**src/rtl/x_tdc_edge_capture.sv**
```systemverilog
// rtl/x_tdc_edge_capture.sv - arms on request, bubble-corrects delay-line snapshots, captures first hit as fine/coarse timestamp
//
// Ports:
//   i_clk      clock (delay-line mux domain)
//   i_rst      asynchronous active-high reset
//   i_data     WIDTH-bit tap snapshot, one new word per cycle
//   i_arm      single-cycle arm request, honoured only while idle
//   i_ready    readout accepts the held result
//   o_valid    result held (HOLD state)
//   o_fine     corrected ones count of the captured snapshot
//   o_coarse   cycles since arm at which the captured snapshot was sampled
//   o_timeout  one-cycle pulse when the coarse counter wraps with no event
//   o_busy     block is not idle

module x_tdc_edge_capture #(
    parameter int WIDTH    = 32,
    parameter int COARSE_W = 16,
    parameter int FINE_W   = $clog2(WIDTH + 1)
) (
    input  logic                i_clk,
    input  logic                i_rst,
    input  logic [WIDTH-1:0]    i_data,
    input  logic                i_arm,
    input  logic                i_ready,
    output logic                o_valid,
    output logic [FINE_W-1:0]   o_fine,
    output logic [COARSE_W-1:0] o_coarse,
    output logic                o_timeout,
    output logic                o_busy
);

    typedef enum logic [1:0] {
        S_IDLE  = 2'd0,
        S_ARMED = 2'd1,
        S_HOLD  = 2'd2
    } state_t;

    state_t state, state_nxt;

    logic [COARSE_W-1:0] cnt;

    // S1: raw snapshot plus the arm tag and coarse count it was sampled under
    logic [WIDTH-1:0]    s1_data;
    logic                s1_tag;
    logic [COARSE_W-1:0] s1_cnt;

    // S2: corrected popcount with the same tag and count carried along
    logic [FINE_W-1:0]   s2_pop;
    logic                s2_tag;
    logic [COARSE_W-1:0] s2_cnt;

    logic [WIDTH-1:0]    corr;
    logic [FINE_W-1:0]   pop;
    logic                hit;
    logic                wrap;

    // Three-of-neighbourhood majority removes single-tap bubbles; the end
    // taps have only one neighbour and pass straight through.
    always_comb begin
        corr = s1_data;
        for (int k = 1; k < WIDTH - 1; k++) begin
            corr[k] = (s1_data[k-1] & s1_data[k])
                    | (s1_data[k-1] & s1_data[k+1])
                    | (s1_data[k]   & s1_data[k+1]);
        end
    end

    always_comb begin
        pop = '0;
        for (int k = 0; k < WIDTH; k++) begin
            pop = pop + FINE_W'(corr[k]);
        end
    end

    // The state check keeps words still in flight after a capture or a
    // timeout from qualifying; the tag rejects words sampled before arm.
    assign hit  = (state == S_ARMED) && s2_tag && (s2_pop != '0);
    assign wrap = &cnt;

    always_ff @(posedge i_clk or posedge i_rst) begin
        if (i_rst) begin
            state <= S_IDLE;
        end else begin
            state <= state_nxt;
        end
    end

    always_comb begin
        state_nxt = state;
        case (state)
            S_IDLE: begin
                if (i_arm) begin
                    state_nxt = S_ARMED;
                end
            end
            S_ARMED: begin
                // An event on the wrap cycle takes priority over the timeout.
                if (hit) begin
                    state_nxt = S_HOLD;
                end else if (wrap) begin
                    state_nxt = S_IDLE;
                end
            end
            S_HOLD: begin
                if (i_ready) begin
                    state_nxt = S_IDLE;
                end
            end
            default: state_nxt = S_IDLE;
        endcase
    end

    always_comb begin
        o_valid   = (state == S_HOLD);
        o_busy    = (state != S_IDLE);
        o_timeout = (state == S_ARMED) && wrap && !hit;
    end

    always_ff @(posedge i_clk or posedge i_rst) begin
        if (i_rst) begin
            cnt <= '0;
        end else if (state == S_IDLE && i_arm) begin
            cnt <= '0;
        end else if (state == S_ARMED) begin
            cnt <= cnt + 1'b1;
        end
    end

    always_ff @(posedge i_clk or posedge i_rst) begin
        if (i_rst) begin
            s1_data <= '0;
            s1_tag  <= 1'b0;
            s1_cnt  <= '0;
            s2_pop  <= '0;
            s2_tag  <= 1'b0;
            s2_cnt  <= '0;
        end else begin
            s1_data <= i_data;
            s1_tag  <= (state == S_ARMED);
            s1_cnt  <= cnt;
            s2_pop  <= pop;
            s2_tag  <= s1_tag;
            s2_cnt  <= s1_cnt;
        end
    end

    always_ff @(posedge i_clk or posedge i_rst) begin
        if (i_rst) begin
            o_fine   <= '0;
            o_coarse <= '0;
        end else if (hit) begin
            o_fine   <= s2_pop;
            o_coarse <= s2_cnt;
        end
    end

endmodule

```
**config.mk**
```make
export PLATFORM = ihp-sg13g2
export DESIGN_NAME = x_tdc_edge_capture
export DESIGN_NICKNAME = d
export VERILOG_FILES = /design/src/rtl/x_tdc_edge_capture.sv
export SDC_FILE = /design/constraint.sdc
export NUM_CORES = 1
export LEC_CHECK = 0
export BUFFER_PORTS_ARGS = -buffer_cell sg13g2_buf_2
export CAP_MARGIN = 15
export CORE_ASPECT_RATIO = 0.75
export CORE_MARGIN = 24
export CORE_UTILIZATION = 30
export DETAILED_ROUTE_END_ITERATION = 12
export GPL_TIMING_DRIVEN = 0
export PLACE_DENSITY = 0.59
export SYNTH_ARGS = -nofsm -noshare
export SYNTH_HDL_FRONTEND = slang
export SYNTH_SLANG_ARGS = --single-unit
```
**constraint.sdc**
```tcl
create_clock -name i_clk -period 3.62 [get_ports i_clk]
set_input_delay 0.724 -clock i_clk [delete_from_list [all_inputs] [get_ports i_clk]]
set_output_delay 0.724 -clock i_clk [all_outputs]
set_load 0.02 [all_outputs]
```
==> results of run 1 <==
[through the flow]
stage	util, %	hold slack, ns	std cells
5_1_grt	35.3	0.186	706
6_report	35.3	0.189	706
3_5_place_dp	33.1	0.184	689
2_1_floorplan	-	0.184	591
3_3_place_gp	32.3	0.184	651
4_1_cts	35.3	0.184	706
[Yosys cell counts (all sizes together)]
| master | n |
|---|---|
| and2 | 14 |
| o21ai | 47 |
| xnor2 | 40 |
| buf | 35 |
| nand3b | 1 |
| a22oi | 12 |
| nor3 | 13 |
| and4 | 3 |
| nor2 | 64 |
| and3 | 3 |
| mux2 | 32 |
| nand4 | 7 |
| a221oi | 12 |
| nand2b | 11 |
| nor4 | 4 |
| or2 | 13 |
| or3 | 2 |
| inv | 23 |
| a21o | 17 |
| nand3 | 13 |
| nor2b | 10 |
| dfrbpq | 112 |
| xor2 | 21 |
| nand2 | 44 |
| a21oi | 38 |
[per-layer routing]
layer / wire length (um) / global-route usage [%] / up-vias / part of all wire, %
Metal5: 0 / 0 / - / 0
Metal4: 193 / 0 / 0 / 1.1
Metal3: 8630 / 7.90 / 38 / 47
Metal2: 9490 / 10.3 / 1872 / 52
Metal1: - / - / 2334 / -
[cell type report]
type                            instances  area [um^2]  share of cell area, %
Inverter                               23          125                   1.03
Clock buffer                           17          749                   6.16
Timing Repair Buffer                   98          820                   6.74
Multi-Input combinational cell        421         4520                   37.1
Buffer                                 35          464                   3.82
Sequential cell                       112         5490                   45.1
[report_power, final]
group	switching, mW	internal [mW]	total (mW)
clock	0.349	0.662	1.01
sequential	0.0563	1.90	1.96
combinational	0.581	0.478	1.06
total	0.986	3.04	4.03
[final timing paths]
kind | from | to | slack, ns | cells after the start
min in group asynchronous | i_rst | s1_data[31] | 0.85 | 3
worst max-delay path | s1_data[15] | s2_pop[4] | 0.62 | 17
max in group asynchronous | i_rst | cnt[11] | 2.00 | 6
worst min register to register | s1_cnt[14] | s2_cnt[14] | 0.19 | 0
worst max register to register | s1_data[15] | s2_pop[4] | 0.62 | 17
worst min-delay path | s1_cnt[14] | s2_cnt[14] | 0.19 | 0
[sequential cells by signal, indices dropped and copies added (netlist names)]
name,flops
s1_cnt,16
s2_cnt,16
o_coarse,16
s1_data,32
o_fine,6
state,2
s2_tag,1
s2_pop,6
s1_tag,1
cnt,16
[cells by family after synthesis]
| group | after synthesis |
|---|---|
| xor+xnor | 61 |
| buf+inv | 58 |
| compound gates | 126 |
| flops | 112 |
| mux | 32 |
| simple gates | 202 |
==> results.md, run 1 <==
- #FFs+latches synth: 112
- Max-slew headroom: 86.1%
- Cell Area, Synth: 10600 um^2
- Post-route setup slack: 0.620 ns
- Required time worst endpoint: 3.78 ns
- Skew final: 0.0137 ns
- FP Rows: 42
- Dpl cell area: 11400 um^2
- Minimum clock period: 3.00 ns
- Die area: 55800 um^2
- CTS tree: built
- Max Fanout on Critical Path: 8
- Resize count post-CTS: 0
- First-pass GRT wire length: 29.1 mm
- Gr ovfl total: 0
- Pwr/cell area: 331 nW/um^2
- Area share of the leading cell type in the synthesized netlist: 51.8%
- Initial DRT Pass Iterations: 6
- Most used cell, CP: a221oi_1
- Core box area: 34400 um^2
- N_diodes: 0
- Share of layout cells above drive strength 1: 16.6%
- RSZ-0062 raised after global routing: false
- Clock root buffer: buf_8
- H-tree Lvls: 4
- Initial Util: 30.8%
- TritonCTS buffer count: 17
- WP buf/inv: 3
- Final HPWL DP: 14.2 mm
- Worst Setup End Kind: flop
- Count of final hold-check violations: 0
- Clock Path Buffers: 2
- Max-fanout violation count: 1
- WS Path Type: flop to flop
- Seq/Total Area, Yosys: 51.8%
- N_taps: 0
- Post-synthesis compound-gate area fraction: 12.4%
- Max Fclk: 333 MHz
- Worst-path clk slew: 0.03 ns
- Mean area per synthesized cell: 17.9 um^2
- Largest family of logic cells by synthesized area: simple AND/OR/NAND/NOR gates
- Max-slew violation count: 0
- Commonest non-fill, non-tap cell in the layout: dfrbpq_1
- Remaining DRCs: 0
- Cell variety after synth: 36
- Setup TNS: 0 ns
- Routed wire length per instance: 25.9 um
- Maximum VDD drop: 10700 uV
- CP Cell Sequence: buf_8 > buf_8 > buf_1 > o21ai_1 > a221oi_1 > xor2_1 > xnor2_1 > a21o_1 > a22oi_1 > nor3_1 > mux2_2 > a221oi_1 > and3_1 > o21ai_1 > a221oi_1 > nor3_1 > a221oi_1
- Simple-gate area share of the yosys netlist: 16.3%
- # nets final: 744
- Final setup fails: 0
- Most frequent cells in the layout: 112 x dfrbpq_1, 70 x buf_2, 64 x nor2_1
- Die H: 211 um
- Vias in the first global route: 4577
- Worst slew pin tran: 0.349 ns
- Largest cells by area after synthesis: dfrbpq_1 52%, xnor2_1 5.5%, mux2_1 5.0%
- Crit start category: flop
- Top delay family on crit path: compound AO/OA/AOI/OAI gates
- Die Width: 265 um
- Mux cell area share after synthesis: 5.53%
- Critical Path Max Stage Delay: 0.25 ns
- Via count: 4244
- Status: finished, violations left
- # Post-CTS Setup Buffers: 0
- Largest area contributor in the netlist: dfrbpq_1
- Fillcell total: 2176
- CP max-delay cell: a221oi_1
- I/O Buffers: 60
- Via density: 6.01
- Final WL: 18.3 mm
- Post-route ant nets: 0
- Post-synthesis cell count: 591
- Largest net degree at the start of global routing: 17
- Ys Warns: 1
- Layout area overhead: 14.8%
- IO Pins: 61
- Period Utilization, post-route: 82.9%
- Tot Pwr: 4.03 mW
- Antenna violations before repair: 0
- Cell area after layout: 12200 um^2
- Gpl congestion: 0.466
- Critical Path AT: 3.16 ns
- Xor and xnor area share after synthesis: 8.36%
- DR iter-0 viols: 166
- Placement Setup Slack: 0.623 ns
- Leak: 1470 nW
- Clock Latency Late Sink: 0.31 ns
- Cts hold-fix bufs: 0
- Hold Crit Class: flop to flop
- Total Routing Usage GR: 4.51%
- Violated checks: fanout limit
- Post-synth net total: 627
- Max-cap viol count: 0
- Clk sinks: 112
Note: power is estimated with default switching activity, not from simulation.
==> run 2, diff against run 1 <==
==> constraint.sdc (replaced) <==
create_clock -name i_clk -period 2.8 [get_ports i_clk]
set_input_delay 0.56 -clock i_clk [delete_from_list [all_inputs] [get_ports i_clk]]
set_output_delay 0.56 -clock i_clk [all_outputs]
set_load 0.02 [all_outputs]
==> run 2 against run 1 <==
The flow still finishes with violations (fanout limit). Clock skew is 0.00060 ns lower. Combinational power is 53% higher. Power is 36% higher. Critical path type unchanged.
==> results.md, run 2 (synthesized netlist as in run 1, its figures left out) <==
- Status: finished, violations left
- Violated checks: fanout limit
- Register with the most flip-flops: s1_data
- Clock Latency Late Sink: 0.31 ns
- I/O Buffers: 60
- Count of final hold-check violations: 0
- Via density: 5.90
- Final HPWL DP: 14.2 mm
- RSZ-0062 raised after global routing: true
- DP Cell Count: 689
- Clock Path Buffers: 2
- Reg2Reg Setup Slack: 0.11 ns
- Layout area overhead: 20.6%
- Non-filler instance count after layout: 751
- Worst hold path stage count: 0
- Initial DRT Pass Iterations: 4
- IO Pins: 61
- Worst R2R Path Depth: 18
- Max-slew headroom: 88.5%
- Skew final: 0.0131 ns
- Pwr/cell area: 428 nW/um^2
- Dpl cell area: 11400 um^2
- Final setup fails: 0
- H-tree Lvls: 4
- Max Fclk: 372 MHz
- Metal4 WL: 224 um
- DR iter-0 viols: 193
- N_taps: 0
- Metal3 wire len: 8.74 mm
- FP Rows: 42
- Most frequent cells in the layout: 110 x dfrbpq_1, 83 x buf_2, 72 x buf_1
- Hold Crit Class: flop to flop
- Clk sinks: 112
- Hold Startpoint: s1_cnt[14]
- Die area: 55800 um^2
- Commonest non-fill, non-tap cell in the layout: dfrbpq_1
- Metal2 Wirelength: 10.1 mm
- Crit start category: flop
- Critical Path AT: 2.85 ns
- Die Width: 265 um
- Setup TNS: 0 ns
- Worst Setup End Kind: flop
- CTS tree: built
- Routed wire length per instance: 25.4 um
- Die H: 211 um
- Worst-path clk slew: 0.03 ns
- TritonCTS buffer count: 17
- Required time worst endpoint: 2.96 ns
- Max reg flops: 32
- Post-route ant nets: 0
- Leak: 1440 nW
- Period Utilization, post-route: 96.0%
- First-pass GRT wire length: 29.4 mm
- RR Endpoint: s2_pop[4]
- Worst slew pin tran: 0.288 ns
- Gpl congestion: 0.466
- Worst r2r src: s1_data[2]
- Remaining DRCs: 0
- Cell area after layout: 12800 um^2
- Clock root buffer: buf_8
- Initial Util: 30.8%
- Fillcell total: 2140
- Max-slew violation count: 0
- Via count: 4429
- Max-fanout violation count: 1
- Antenna violations before repair: 0
- Total Routing Usage GR: 4.54%
- Largest net degree at the start of global routing: 17
- Minimum clock period: 2.69 ns
- # nets final: 789
- Gr ovfl total: 0
- WS Path Type: flop to flop
- Max Fanout on Critical Path: 7
- Core box area: 34400 um^2
- Maximum VDD drop: 6740 uV
- N_diodes: 0
- Vias in the first global route: 4618
- Share of layout cells above drive strength 1: 20.6%
- Final WL: 19.1 mm
- Max-cap viol count: 0
- Cts hold-fix bufs: 0
- WHS Endpoint: s2_cnt[14]
## run 2: layout make-up
type                            instances  area (um^2)  area share (%)
Sequential cell                       112         5490            43.0
Buffer                                 35          486            3.81
Timing Repair Buffer                  143         1340            10.5
Multi-Input combinational cell        421         4580            35.9
Clock buffer                           17          749            5.87
Inverter                               23          125           0.980
## run 2: repair_timing
item / in CTS / in global routing
pin swaps: 9 / 41
setup endpoints to repair: 5 / 5
setup buffers: 15 / 31
endpoints found under the hold margin: 0 / 0
gates resized for setup: 4 / 44
## run 2: how the worst max path moves through the flow
stage	cells past startpoint	to	start	slack (ns)
2_1_floorplan	1	cnt[0]	i_rst	0.11
3_3_place_gp	2	o_coarse[4]	i_rst	-0.74
3_5_place_dp	17	s2_pop[4]	s1_data[15]	-0.20
4_1_cts	20	s2_pop[4]	s1_data[15]	0.007
5_1_grt	20	s2_pop[4]	s1_data[13]	-0.11
6_report	18	s2_pop[4]	s1_data[2]	0.11
## run 2: metal layers
metal	vias up	share of wire, %	GRT usage (%)
Metal1	2422	-	-
Metal3	55	46	7.94
Metal5	-	0	0
Metal2	1952	53	10.4
Metal4	0	1.2	0
## run 2: through the flow
step                      worst slack, ns  power, mW  util [%]  hold WS (ns)
after floorplan                     0.110       3.61         -         0.184
after global placement             -0.744       3.91      32.3         0.184
after detailed placement           -0.197       3.94      33.1         0.184
after CTS                         0.00704       5.34      35.7         0.184
after global routing               -0.113       5.75      37.1         0.186
final                               0.112       5.46      37.1         0.189
## run 2: power breakdown
part | switching, mW | internal (mW)
logic | 0.846 | 0.777
clock network | 0.449 | 0.856
registers | 0.0732 | 2.46
## run 2: worst max-delay path, stage by stage (launching register included)
cell      delay (ns)
dfrbpq_1        0.18
buf_8           0.08
or2_2           0.14
a21oi_2         0.10
xnor2_1         0.26
or2_2           0.17
a21oi_2         0.06
o21ai_1         0.15
a22oi_1         0.10
buf_2           0.11
nor3_2          0.14
mux2_2          0.21
a221oi_1        0.13
buf_1           0.12
a21oi_2         0.08
o21ai_1         0.16
a221oi_1        0.15
buf_1           0.10
a221oi_1        0.10
